$ cat config.mk
export PLATFORM = ihp-sg13g2
export DESIGN_NAME = soc_config_regs
export DESIGN_NICKNAME = d
export VERILOG_FILES = /design/src/rtl/soc_config_regs.sv
export SDC_FILE = /design/constraint.sdc
export NUM_CORES = 1
export LEC_CHECK = 0
export BUFFER_PORTS_ARGS = -buffer_cell sg13g2_buf_2
export CAP_MARGIN = 0
export CORE_MARGIN = 25
export CORE_UTILIZATION = 50
export DETAILED_ROUTE_END_ITERATION = 10
export PLACE_DENSITY = 0.78
export SYNTH_ARGS = -nofsm -noshare
export SYNTH_HDL_FRONTEND = slang
export SYNTH_SLANG_ARGS = --single-unit
export TNS_END_PERCENT = 1
$ cat constraint.sdc
create_clock -name clk -period 7.2 [get_ports clk]
set_input_delay 1.44 -clock clk [delete_from_list [all_inputs] [get_ports clk]]
set_output_delay 1.44 -clock clk [all_outputs]
set_load 0.03 [all_outputs]
$ cat src/rtl/soc_config_regs.sv
// SoC configuration registers on APB3: build info, boot address, scratch bank and a
// per-core boot sequencer that raises fetch_enable_o a programmable delay after start.
module soc_config_regs #(
  parameter int unsigned APB_ADDR_WIDTH    = 12,
  parameter int unsigned N_CORES           = 1,
  parameter int unsigned NUM_SCRATCH       = 4,
  parameter logic [31:0] BOOT_ADDR_DEFAULT = 32'h8000,
  parameter int unsigned DATA_RAM_SIZE     = 32768,
  parameter int unsigned INSTR_RAM_SIZE    = 32768,
  parameter int unsigned DELAY_WIDTH       = 8
) (
  input  logic                      clk,
  input  logic                      rst,
  input  logic                      PSEL,
  input  logic                      PENABLE,
  input  logic                      PWRITE,
  input  logic [APB_ADDR_WIDTH-1:0] PADDR,
  input  logic [31:0]               PWDATA,
  output logic [31:0]               PRDATA,
  output logic                      PREADY,
  output logic                      PSLVERR,
  input  logic                      fetch_en_i,
  output logic [31:0]               boot_addr_o,
  output logic [N_CORES-1:0]        fetch_enable_o
);

  localparam int unsigned ScratchN   = (NUM_SCRATCH > 0) ? NUM_SCRATCH : 1;
  localparam int unsigned ScrIdxW    = (ScratchN > 1) ? $clog2(ScratchN) : 1;
  localparam logic [15:0] DataKb     = 16'(DATA_RAM_SIZE / 1024);
  localparam logic [15:0] InstrKb    = 16'(INSTR_RAM_SIZE / 1024);
  localparam int unsigned IdxInfo    = 0;
  localparam int unsigned IdxBoot    = 1;
  localparam int unsigned IdxDelay   = 2;
  localparam int unsigned IdxCtrl    = 3;
  localparam int unsigned IdxStatus  = 4;
  localparam int unsigned IdxScratch = 16;

  typedef enum logic [1:0] {
    StIdle  = 2'd0,
    StDelay = 2'd1,
    StRun   = 2'd2
  } seq_state_e;

  seq_state_e             state_q [N_CORES];
  logic [DELAY_WIDTH-1:0] cnt_q   [N_CORES];
  logic [DELAY_WIDTH-1:0] delay_q;
  logic [29:0]            boot_q;
  logic [31:0]            scratch_q [ScratchN];
  logic                   fe_low_q, fe_low_prev_q;

  logic               access, wr, busy, fe_start, scratch_hit;
  logic [31:0]        widx;
  logic [ScrIdxW-1:0] sidx;
  logic [N_CORES-1:0] start, stop;
  logic [31:0]        status;
  logic               unused_paddr;

  assign access       = PSEL & PENABLE;
  assign wr           = access & PWRITE;
  assign widx         = 32'(PADDR[APB_ADDR_WIDTH-1:2]);
  assign sidx         = ScrIdxW'(widx - IdxScratch);
  assign scratch_hit  = (widx >= IdxScratch) && (widx < IdxScratch + NUM_SCRATCH);
  assign PREADY       = 1'b1;
  assign boot_addr_o  = {boot_q, 2'b00};
  assign unused_paddr = ^PADDR[1:0];

  // The pin is sampled inverted so both flops reset to 0 yet a pin held high through
  // reset reads as "no edge"; a start needs a low sample followed by a high one.
  assign fe_start = fe_low_prev_q & ~fe_low_q;

  always_comb begin
    status      = '0;
    status[7:0] = 8'(fetch_enable_o);
    busy        = 1'b0;
    for (int i = 0; i < N_CORES; i++) begin
      status[8 + 2*i +: 2] = state_q[i];
      if (state_q[i] != StIdle) busy = 1'b1;
    end
  end

  always_comb begin
    PRDATA  = '0;
    PSLVERR = 1'b0;
    if (access) begin
      case (widx)
        IdxInfo: begin
          PRDATA  = {DataKb, InstrKb};
          PSLVERR = PWRITE;
        end
        IdxBoot: begin
          PRDATA  = {boot_q, 2'b00};
          PSLVERR = PWRITE & busy;
        end
        IdxDelay: PRDATA = 32'(delay_q);
        IdxCtrl:  ;
        IdxStatus: begin
          PRDATA  = status;
          PSLVERR = PWRITE;
        end
        default: begin
          if (scratch_hit) PRDATA = scratch_q[sidx];
          else             PSLVERR = 1'b1;
        end
      endcase
    end
  end

  always_comb begin
    start = '0;
    stop  = '0;
    if (wr && widx == IdxCtrl) begin
      start = PWDATA[N_CORES-1:0];
      stop  = PWDATA[8 +: N_CORES];
    end
    start[0] = start[0] | fe_start;
  end

  always_ff @(posedge clk or posedge rst) begin
    if (rst) begin
      boot_q        <= BOOT_ADDR_DEFAULT[31:2];
      delay_q       <= '0;
      fe_low_q      <= 1'b0;
      fe_low_prev_q <= 1'b0;
      for (int i = 0; i < ScratchN; i++) scratch_q[i] <= '0;
    end else begin
      fe_low_q      <= ~fetch_en_i;
      fe_low_prev_q <= fe_low_q;
      if (wr && !PSLVERR) begin
        if (widx == IdxBoot)  boot_q  <= PWDATA[31:2];
        if (widx == IdxDelay) delay_q <= PWDATA[DELAY_WIDTH-1:0];
        if (scratch_hit)      scratch_q[sidx] <= PWDATA;
      end
    end
  end

  // Boot sequencers; stop has priority over start, including a pin-driven start.
  always_ff @(posedge clk or posedge rst) begin
    if (rst) begin
      fetch_enable_o <= '0;
      for (int i = 0; i < N_CORES; i++) begin
        state_q[i] <= StIdle;
        cnt_q[i]   <= '0;
      end
    end else begin
      for (int i = 0; i < N_CORES; i++) begin
        if (stop[i]) begin
          state_q[i]        <= StIdle;
          cnt_q[i]          <= '0;
          fetch_enable_o[i] <= 1'b0;
        end else begin
          unique case (state_q[i])
            StIdle: begin
              if (start[i]) begin
                state_q[i] <= StDelay;
                cnt_q[i]   <= delay_q;
              end
            end
            StDelay: begin
              if (cnt_q[i] == '0) begin
                state_q[i]        <= StRun;
                fetch_enable_o[i] <= 1'b1;
              end else begin
                cnt_q[i] <= cnt_q[i] - DELAY_WIDTH'(1);
              end
            end
            StRun: ;
            default: begin
              state_q[i]        <= StIdle;
              fetch_enable_o[i] <= 1'b0;
            end
          endcase
        end
      end
    end
  end

endmodule

# [Yosys cells after proc, flatten, opt, wreduce, memory -nomap -nowiden]
# Index checks and enable logic that the tools add are counted.
[totals] reg_bits=179 latch_bits=0 ram_bits=0 romBits=0 memories=0
[classes] add_sub_neg=2 n_mul=0 n_div=0 n_lt_le_gt_ge=4 n_eq_ne=11 shift=0 mux=26 n_bitwise=8 n_reduce_logical=19
[ops] operator="$mux 32" n=5
[ops] operator="$pmux 32 s5" n=1
[ops] operator="$bwmux 128" n=1
[ops] operator="$bmux 32 s2" n=1
[ops] operator="$demux 32 s2" n=1
[ops] operator="$logic_not 32->1" n=1
[ops] operator="$mux 8" n=3
[ops] operator="$eq 10x2->1 const B" n=2
[ops] operator="$pmux 8 s2" n=1
[ops] operator="$eq 10x1->1 const B" n=1
[ops] operator="$eq 10x3->1 const B" n=1
[ops] operator="$ge 10x5->1 const B" n=1
[ops] operator="$lt 10x5->1 const B" n=1
[ops] operator="$ne 3x3->1 const B" n=3
[ops] operator="$logic_not 8->1" n=1
[ops] operator="$reduce_and 2->1" n=4
[ops] operator="$sub 8x1->8 const B" n=1
[ops] operator="$mux 1" n=7
[ops] operator="$mux 2" n=3
[ops] operator="$pmux 2 s3" n=1
[ops] operator="$reduce_and 3->1" n=2
[ops] operator="$reduce_or 2->1" n=3
[ops] operator="$and 1x1->1" n=4
[ops] operator="$logic_and 1x1->1" n=4
[ops] operator="16 further kinds" n=17

# [Depth between registers and ports, before layout]
# Gate-level depths: netlist (run 1).
[depth] depth_word=8 ltp_mapped=9 depth_no_buf=5

# [Worst setup path before layout (run 1)]
# Ideal clock, no wire load.
[synth_path] path_kind="input -> output" startpoint="input port PADDR[2]" endpoint="output port PRDATA[3]" arrival_time_ps=2506 required_ps=5760 slack_ps=3254 stages=5 path_cell_list="buf_2 -> buf_1 -> mux4_1 -> a22oi_1 -> a21oi_1"
[synth_between] elab_chain_len=8
[synth_lines] item="start, declared" line="17" rtl="input logic [APB_ADDR_WIDTH-1:0] PADDR,"
[synth_lines] item="$sub 2x1->2" line="61" rtl="assign sidx = ScrIdxW'(widx - IdxScratch);"
[synth_lines] item="$not 2->3 (not written as such)" line="101" rtl="if (scratch_hit) PRDATA = scratch_q[sidx];"
[synth_lines] item="$bmux 32 s2" line="101"
[synth_lines] item="$mux 32 (not written as such) (2 in a row)" line="101"
[synth_lines] item="$mux 32" line="101"
[synth_lines] item="$pmux 32 s5 *" line="85" rtl="case (widx)"
[synth_lines] item="$mux 32 *" line="84" rtl="if (access) begin"
[synth_lines] item="end, declared" line="19" rtl="output logic [31:0] PRDATA,"
# Every way passes the cells marked *; elsewhere a longest branch is shown, timed or not. The select of a mux whose other input is x is not followed.

# [Worst setup path after layout (run 1)]
[layout_path] startpoint="input port PADDR[2]" endpoint="output port PRDATA[8]"
# Same word-level chain as after synthesis.

==> flow_metrics.tcl, run 1 <==
set metrics [dict create \
    drt_first_pass_iters 4 \
    antenna_found_initial 0 \
    gp_congestion 0.5336 \
    clock-sinks 179 \
    wirelength_mm 30.51 \
    dieHeight_um 224.9 \
    drt_iter0_markers 419 \
    powerDensity_nw_per_um2 143.9 \
    leakage_nw 870.8 \
    endpoint_kind "primary output" \
    post-route-util_pct 60.47 \
    ys_ff_latch 179 \
    die_area_um2 50600 \
    synth_cells 622 \
    worstPathCellList "buf_2, buf_1, buf_1, buf_1, mux4_1, a22oi_1, a21oi_1, buf_2" \
    worst_pin_slew_ns 0.6487 \
    htree_levels 5 \
    io_buffers 111 \
    max_freq_ghz 0.2106 \
    seq_area_frac_synth_pct 57.31 \
    setup_violations 0 \
    post-route-min-period_ns 4.749 \
    synth_top_area_share_pct 57.31 \
    drv_fanout 1 \
    die_w_um 224.9 \
    yosys_warnings 1 \
    crit_path_frequent_cell "buf_1" \
    route.detailed.drc 0 \
    worst_r2r_path_depth 7 \
    metal3_wirelength_mm 13.80 \
    cts_setup_buffers 0 \
    cts_tree "done" \
    std_cell_rows 45 \
    cts_root_buffer "buf_8" \
    clk_latency_ns 0.37 \
    hpwlAfterDp_mm 23.11 \
    syn_to_final_growth_pct 17.11 \
    hold_class "reg -> reg" \
    nFillCells 1383 \
    crit_slowest_cell "buf_1" \
    nets 860 \
    netlist_area_um2 15300 \
    grt_max_degree 17 \
    grt_pass1_wl_mm 46.80 \
    maxSlewViolCount 0 \
    arrival_ns 3.31 \
    yosys-top-cells-count "dfrbpq_1, mux2_1, a22oi_1" \
    numCtsBuffers 49 \
    wl_per_cell_um 37.17 \
    grt_pass1_vias 6234 \
    clock_path_buffers 3 \
    rsz0062_at_grt "false" \
    top_layer "Metal5" \
    hold_viol_final 0 \
    cap_violations 0 \
    nWellTaps 0 \
    fin_area_um2 17920 \
    cts.hold.buffers_added 0 \
    vias 5777 \
    hold_depth 0 \
    yosys_most_used_dff "dfrbpq_1" \
    violations "max-fanout violations" \
    worstSetupPathType "in -> out" \
    path_clk_slew_ns 0.03 \
    yosysTopAreaCell "dfrbpq_1" \
    crit_fanout 8 \
    drive_above_1_share_pct 20.22 \
    grt_overflow 0 \
    worstSetupStartpointType "input pin" \
    wl_metal2_mm 16.16 \
    whs_ns 0.2099 \
    synth.distinct_cells 32 \
    period_share_pct 65.96 \
    run_status "finished, violations left" \
    ir_worst_vdd_mv 2.560 \
    cp.required_ns 5.76 \
    syn_avg_cell_area_um2 24.60 \
    yosys-top-cells-area "dfrbpq_1, mux2_1, mux4_1" \
    num_io_pins 117 \
    vias_per_cell 7.037 \
    slew_headroom_pct 74.13 \
    worst_path_largest_cell_delay_ns 0.43 \
    grt_usage_pct 8.000 \
    wl_metal4_um 548 \
    diodes 0 \
    coreArea_um2 29640 \
    final.setup_skew_ns 0.002734 \
    final_antenna_net_count 0 \
    setup_tns_ns 0 \
    start_util_pct 51.63 \
    placed_area_um2 16350 \
    cts_resized 0 \
    post-synth-top-count-cell "dfrbpq_1" \
]
-- worst paths after layout --
check                                 from  slack, ns              to
worst max-delay path              PADDR[2]       2.45       PRDATA[8]
worst min-delay path              fe_low_q       0.21   fe_low_prev_q
worst max register to register  state_q[1]       5.11      boot_q[17]
worst min register to register    fe_low_q       0.21   fe_low_prev_q
max in group asynchronous              rst       4.67       boot_q[4]
min in group asynchronous              rst       1.53  scratch_q[124]
-- state kept, by name (all words and copies together) (netlist names) --
| signal | count |
|---|---|
| scratch_q | 128 |
| boot_q | 30 |
| cnt_q | 8 |
| delay_q | 8 |
| state_q | 2 |
| fe_low_prev_q | 1 |
| fe_low_q | 1 |
| fetch_enable_o | 1 |
-- stage by stage --
| stage | std cells | setup WS, ns | total power, mW |
|---|---|---|---|
| CTS | 821 | 2.440 | 2.581 |
| global route | 821 | 2.345 | 2.646 |
| detailed placement | 759 | 2.448 | 1.600 |
| floorplan | 623 | 2.512 | 1.558 |
| global placement | 759 | 2.442 | 1.591 |
| finish | 821 | 2.451 | 2.579 |
-- routing by layer --
layer	vias up	global-route usage, %
Metal3	111	13.03
Metal5	-	0
Metal4	3	0
Metal2	2802	19.65
Metal1	2861	-
-- worst max-delay path, delay by kind of cell --
family,cells,cell delay [ns]
mux,1,0.35
compound gates,2,0.17
buf+inv,5,1.34
-- logic make-up after synthesis --
| kind of cell | Yosys count | share of synthesized area (%) |
|---|---|---|
| AOI/OAI and AO/OA | 93 | 6.073 |
| buffers and inverters | 63 | 3.866 |
| DFF | 179 | 57.31 |
| muxes | 196 | 27.29 |
| other | 2 | 0.09486 |
| and+or+nand+nor | 89 | 5.372 |
-- where the power goes --
group	switching, mW	total, mW	internal, mW
Clock	0.320	0.985	0.664
Combinational	0.117	0.193	0.0761
Sequential	0.0172	1.40	1.38
Total	0.454	2.58	2.12
-- area by class of cell --
type / count / area [um2] / share of cell area [%]
inverters: 10 / 54.43 / 0.3037
clock inverters: 13 / 70.76 / 0.3949
clock buffers: 49 / 1504 / 8.393
flip-flops and latches: 179 / 8769 / 48.93
repair buffers: 189 / 1573 / 8.778
tie cells: 3 / 21.77 / 0.1215
multi-input cells: 378 / 5928 / 33.08
-- cells in the final DEF, fill, tap and decap left out --
cell,n
tielo,2
or3_1,2
buf_2,111
and3_1,3
o21ai_1,25
a21oi_1,24
a22oi_1,41
or4_1,2
buf_1,78
nand2_1,14
and2_1,3
a21o_1,2
nor2_2,1
nor3_1,8
dfrbpq_1,179
mux4_1,31
buf_16,16
nand3_1,4
nand3b_1,2
nand2b_1,5
inv_1,23
nor3_2,1
tiehi,1
and4_1,1
mux2_1,165
or2_1,3
nand4_1,4
a221oi_1,1
nand2_2,1
buf_8,33
nor2_1,32
nor4_2,3
(Power assumes the default switching activity.)
==> run 2: changes to the inputs <==
==> constraint.sdc (replaced) <==
create_clock -name clk -period 4.4 [get_ports clk]
set_input_delay 0.88 -clock clk [delete_from_list [all_inputs] [get_ports clk]]
set_output_delay 0.88 -clock clk [all_outputs]
set_load 0.03 [all_outputs]
==> flow_metrics.tcl, run 2 (synthesis results as in run 1) <==
set metrics [dict create \
    io_buffers 111 \
    max_freq_ghz 0.2872 \
    cts_resized 0 \
    p_sw_share_pct 17.72 \
    cap_violations 0 \
    hold_depth 0 \
    final_antenna_net_count 0 \
    nFillCells 1390 \
    vias_per_cell 7.108 \
    drv_fanout 1 \
    holdPathEnd "fe_low_prev_q" \
    crit_fanout 8 \
    worst_r2r_path_depth 6 \
    top_register "scratch_q" \
    pre_cts_ws_ns 0.9006 \
    endpoint_kind "primary output" \
    setup_tns_ns 0 \
    num_io_pins 117 \
    powerDensity_nw_per_um2 235.4 \
    cts.hold.buffers_added 0 \
    power_frac_comb_pct 7.5 \
    ir_worst_vdd_mv 7.081 \
    drt_first_pass_iters 4 \
    hold_class "reg -> reg" \
    coreArea_um2 29640 \
    nets 863 \
    die_w_um 224.9 \
    cts_tree "done" \
    rsz0062_at_grt "false" \
    start_util_pct 51.63 \
    p_seq_share_pct 54.3 \
    wirelength_mm 31.83 \
    syn_to_final_growth_pct 17.30 \
    clock-sinks 179 \
    grt_usage_pct 8.333 \
    startpoint "PADDR[2]" \
    post-route-min-period_ns 3.482 \
    largest_register_ffs 128 \
    violations "max-fanout violations" \
    cp.required_ns 3.52 \
    final.setup_skew_ns 0.01215 \
    cts_setup_buffers 0 \
    dieHeight_um 224.9 \
    final_cell_mix "dfrbpq_1, mux2_1, buf_2, buf_1, a22oi_1" \
    clkPwrFrac_pct 38.2 \
    setup_violations 0 \
    wl_per_cell_um 38.63 \
    hpwlAfterDp_mm 23.84 \
    run_status "finished, violations left" \
    antenna_found_initial 0 \
    hold_viol_final 0 \
    reg2reg_slack_ns 2.42 \
    grt_pass1_wl_mm 48.02 \
    grt_overflow 0 \
    worstSetupStartpointType "input pin" \
    min-delay-start "fe_low_q" \
    multiInputGateArea_um2 5928 \
    arrival_ns 2.60 \
    leakage_nw 867.8 \
    die_area_um2 50600 \
    route.detailed.drc 0 \
    top_regs "scratch_q x128, boot_q x30" \
    drive_above_1_share_pct 20.27 \
    numCtsBuffers 49 \
    clk_latency_ns 0.38 \
    vias 5857 \
    maxSlewViolCount 0 \
    r2r_end "boot_q[15]" \
    timing.final.ws_setup_ns 0.9176 \
    seq_area_um2 8769 \
    power.switching_mw 0.7491 \
    std_cell_rows 45 \
    htree_levels 5 \
    period_share_pct 79.15 \
    grt_max_degree 17 \
    final_common_cell "dfrbpq_1" \
    nWellTaps 0 \
    worstSetupPathType "in -> out" \
    slew_headroom_pct 72.81 \
    path_clk_slew_ns 0.03 \
    timing.rr.start "state_q[1]" \
    cts_root_buffer "buf_8" \
    diodes 0 \
    gp_congestion 0.5315 \
    grt_pass1_vias 6279 \
    internal_power_mw 3.476 \
    clock_path_buffers 3 \
    post-route-util_pct 60.56 \
    drt_iter0_markers 240 \
    worst_pin_slew_ns 0.6819 \
]
run 2: cell count changes in the layout (fill, tap and decap cells not counted):
cell and change:
buf_4 +1, buf_1 +2
run 2: worst max-delay path by stage:
| stage | endpoint | slack [ns] | cells past startpoint |
|---|---|---|---|
| floorplan | boot_q[0] | 0.27 | 1 |
| global placement | PRDATA[8] | 0.96 | 8 |
| detailed placement | PRDATA[8] | 0.90 | 8 |
| CTS | PRDATA[8] | 0.89 | 8 |
| global route | PRDATA[8] | 0.77 | 8 |
| finish | PRDATA[8] | 0.92 | 8 |
run 2: per-layer routing:
| metal | vias to the layer above | routed length, um | GRT usage [%] |
|---|---|---|---|
| Metal5 | - | 22 | 0 |
| Metal4 | 2 | 778 | 0.1286 |
| Metal3 | 136 | 13930 | 13.09 |
| Metal2 | 2856 | 17100 | 20.96 |
| Metal1 | 2863 | - | - |
run 2: cell type report:
type | instances | area share (%)
multi-input cells | 378 | 33.02
clock buffers | 49 | 8.380
clock inverters | 13 | 0.3942
flip-flops and latches | 179 | 48.85
tie cells | 3 | 0.1213
repair buffers | 192 | 8.926
inverters | 10 | 0.3032
run 2: worst max-delay path: stages:
cell and delay, ns:
buf_2 0.09, buf_1 0.19, buf_1 0.38, buf_1 0.42, mux4_1 0.34, a22oi_1 0.09
a21oi_1 0.08, buf_2 0.13
run 2: metrics by stage:
stage          hold WS (ns)  instances  power, mW  area [um2]
2_1_floorplan        0.1930        623      2.549       15310
6_report             0.2143        824      4.226       17950
5_1_grt              0.2220        824      4.341       17950
3_3_place_gp         0.2077        762      2.604       16380
3_5_place_dp         0.2099        762      2.623       16380
4_1_cts              0.2110        824      4.230       17950
run 2: power by group through the flow:
stage | sequential [mW] | combinational [mW] | clock (mW)
after floorplan | 2.32 | 0.231 | 0
after global placement | 2.31 | 0.295 | 0
after detailed placement | 2.31 | 0.310 | 0
after CTS | 2.29 | 0.312 | 1.62
after global routing | 2.30 | 0.343 | 1.70
final | 2.29 | 0.316 | 1.62
==> run 3: changes to the inputs <==
--- a/config.mk
+++ b/config.mk
@@ -5,12 +5,13 @@
 export SDC_FILE = /design/constraint.sdc
 export NUM_CORES = 1
 export LEC_CHECK = 0
+export ABC_AREA = 1
 export BUFFER_PORTS_ARGS = -buffer_cell sg13g2_buf_2
 export CAP_MARGIN = 0
 export CORE_MARGIN = 25
 export CORE_UTILIZATION = 50
 export DETAILED_ROUTE_END_ITERATION = 10
-export PLACE_DENSITY = 0.78
+export PLACE_DENSITY = 0.79
 export SYNTH_ARGS = -nofsm -noshare
 export SYNTH_HDL_FRONTEND = slang
 export SYNTH_SLANG_ARGS = --single-unit
==> constraint.sdc (replaced) <==
create_clock -name clk -period 3.15 [get_ports clk]
set_input_delay 0.63 -clock clk [delete_from_list [all_inputs] [get_ports clk]]
set_output_delay 0.63 -clock clk [all_outputs]
set_load 0.03 [all_outputs]
==> flow_metrics.tcl, run 3 <==
set metrics [dict create \
    run_status "finished, violations left" \
    violations "max-fanout violations" \
    num_io_pins 117 \
    clock_path_buffers 3 \
    drive_above_1_share_pct 13.25 \
    final_antenna_net_count 0 \
    yosys-top-cells-count "dfrbpq_1, nor2_1, inv_1" \
    seq_area_frac_synth_pct 49.22 \
    synth_top_area_share_pct 49.22 \
    worstSetupPathType "in -> out" \
    die_area_um2 57020 \
    slew_headroom_pct 79.40 \
    critPathTopFamily "buffers and inverters" \
    cap_violations 0 \
    final_common_cell "dfrbpq_1" \
    wl_per_cell_um 27.70 \
    post-synth-top-count-cell "dfrbpq_1" \
    whs_ns 0.2201 \
    post-route-min-period_ns 2.721 \
    cts_resized 0 \
    max_freq_ghz 0.3675 \
    cts_root_buffer "buf_8" \
    clock-sinks 179 \
    hpwlAfterDp_mm 29.95 \
    top_register "scratch_q" \
    diodes 0 \
    gp_congestion 0.5356 \
    yosys_warnings 1 \
    worstPathCellList "buf_2, inv_1, nor2_1, inv_1, nor3_2, buf_1, a221oi_1, nor2_1, buf_2" \
    ir_worst_vdd_mv 5.021 \
    vias_per_cell 6.145 \
    maxSlewViolCount 0 \
    endpoint_kind "primary output" \
    coreArea_um2 34850 \
    nets 1480 \
    timing.final.ws_setup_ns 0.4292 \
    cts.hold.buffers_added 0 \
    netlist_area_um2 17820 \
    yosys_most_used_dff "dfrbpq_1" \
    wirelength_mm 39.92 \
    final_cell_mix "dfrbpq_1, inv_1, nor2_1, nand2_1, nor2b_1" \
    worstSetupStartpointType "input pin" \
    pre_cts_ws_ns 0.4023 \
    syn_avg_cell_area_um2 14.56 \
    top_regs "scratch_q x128, boot_q x30" \
    setup_tns_ns 0 \
    drv_fanout 1 \
    antenna_found_initial 0 \
    htree_levels 5 \
    grt_max_degree 17 \
    std_cell_rows 49 \
    cts_tree "done" \
    powerDensity_nw_per_um2 282.2 \
    start_util_pct 51.13 \
    drt_first_pass_iters 5 \
    cp.required_ns 2.52 \
    final.setup_skew_ns 0.007269 \
    largest_register_ffs 128 \
    nWellTaps 0 \
    grt_pass1_wl_mm 62.55 \
    ys_ff_latch 179 \
    route.detailed.drc 0 \
    path_buf_inv 5 \
    worst_path_largest_cell_delay_ns 0.28 \
    rsz0062_at_grt "false" \
    hold_class "reg -> reg" \
    grt_usage_pct 9.267 \
    vias 8855 \
    grt_pass1_vias 8831 \
    post-route-util_pct 57.96 \
    synth_cells 1224 \
    dieHeight_um 238.8 \
    arrival_ns 2.09 \
    crit_fanout 8 \
    grt_overflow 0 \
    synth.distinct_cells 27 \
    cts_setup_buffers 0 \
    period_share_pct 86.37 \
    die_w_um 238.8 \
    yosys-top-cells-area "dfrbpq_1, nor2b_1, nor3_1" \
    syn_to_final_growth_pct 13.36 \
    worst_pin_slew_ns 0.5166 \
    drt_iter0_markers 606 \
    setup_violations 0 \
    leakage_nw 1037 \
    path_clk_slew_ns 0.03 \
    hold_viol_final 0 \
    crit_slowest_cell "inv_1" \
    io_buffers 111 \
    numCtsBuffers 49 \
    yosysTopAreaCell "dfrbpq_1" \
    clk_latency_ns 0.38 \
]
## run 3: changes by cell type after synthesis, moves of 20 or more
cell / delta
mux4_1: -31
inv_1: +147
nor3_1: +123
nor2_1: +126
buf_8: +21
nand3_1: +40
mux2_1: -165
buf_1: +25
a21o_1: +20
a22oi_1: +23
nand2_1: +136
nor2b_1: +135
## run 3: through the flow
step | std cells | power [mW] | instance area (um2)
final | 1441 | 5.700 | 20200
after CTS | 1441 | 5.695 | 20200
after detailed placement | 1379 | 3.443 | 18620
after global placement | 1379 | 3.433 | 18620
after floorplan | 1225 | 3.329 | 17830
after global routing | 1441 | 5.864 | 20200
## run 3: cell families after synthesis
group,count (synthesis),share of synthesized area [%]
compound gates,142,8.622
flops,179,49.22
other cells,2,0.08147
xor+xnor,4,0.3259
simple gates,640,29.76
buf+inv,257,12.00
## run 3: metal layers
| layer | routed length [um] | track usage, % |
|---|---|---|
| Metal5 | 26 | 0 |
| Metal4 | 1859 | 0.06005 |
| Metal3 | 17330 | 14.42 |
| Metal2 | 20700 | 23.54 |
## run 3: final timing paths
check | from | endpoint | slack, ns | cells after the start
min in group asynchronous | rst | scratch_q[95] | 0.64 | 3
setup / recovery | PADDR[3] | PRDATA[7] | 0.43 | 9
hold / removal | fe_low_q | fe_low_prev_q | 0.22 | 0
setup reg to reg | state_q[0] | scratch_q[89] | 1.32 | 8
max in group asynchronous | rst | scratch_q[45] | 1.79 | 6
hold reg to reg | fe_low_q | fe_low_prev_q | 0.22 | 0
## run 3: cell type report
cell class / instances / area (um2)
Clock buffer: 49 / 1504
Clock inverter: 13 / 70.76
Fill cell: 1886 / 14650
Inverter: 160 / 889.1
Multi-Input combinational cell: 786 / 6898
Sequential cell: 179 / 8769
Tie cell: 3 / 21.77
Timing Repair Buffer: 251 / 2047
## run 3: report_power, final
| group | switching (mW) | total, mW | internal, mW |
|---|---|---|---|
| registers | 0.0396 | 2.97 | 2.93 |
| logic | 0.307 | 0.457 | 0.149 |
| clock network | 0.750 | 2.27 | 1.52 |
| total | 1.10 | 5.70 | 4.60 |
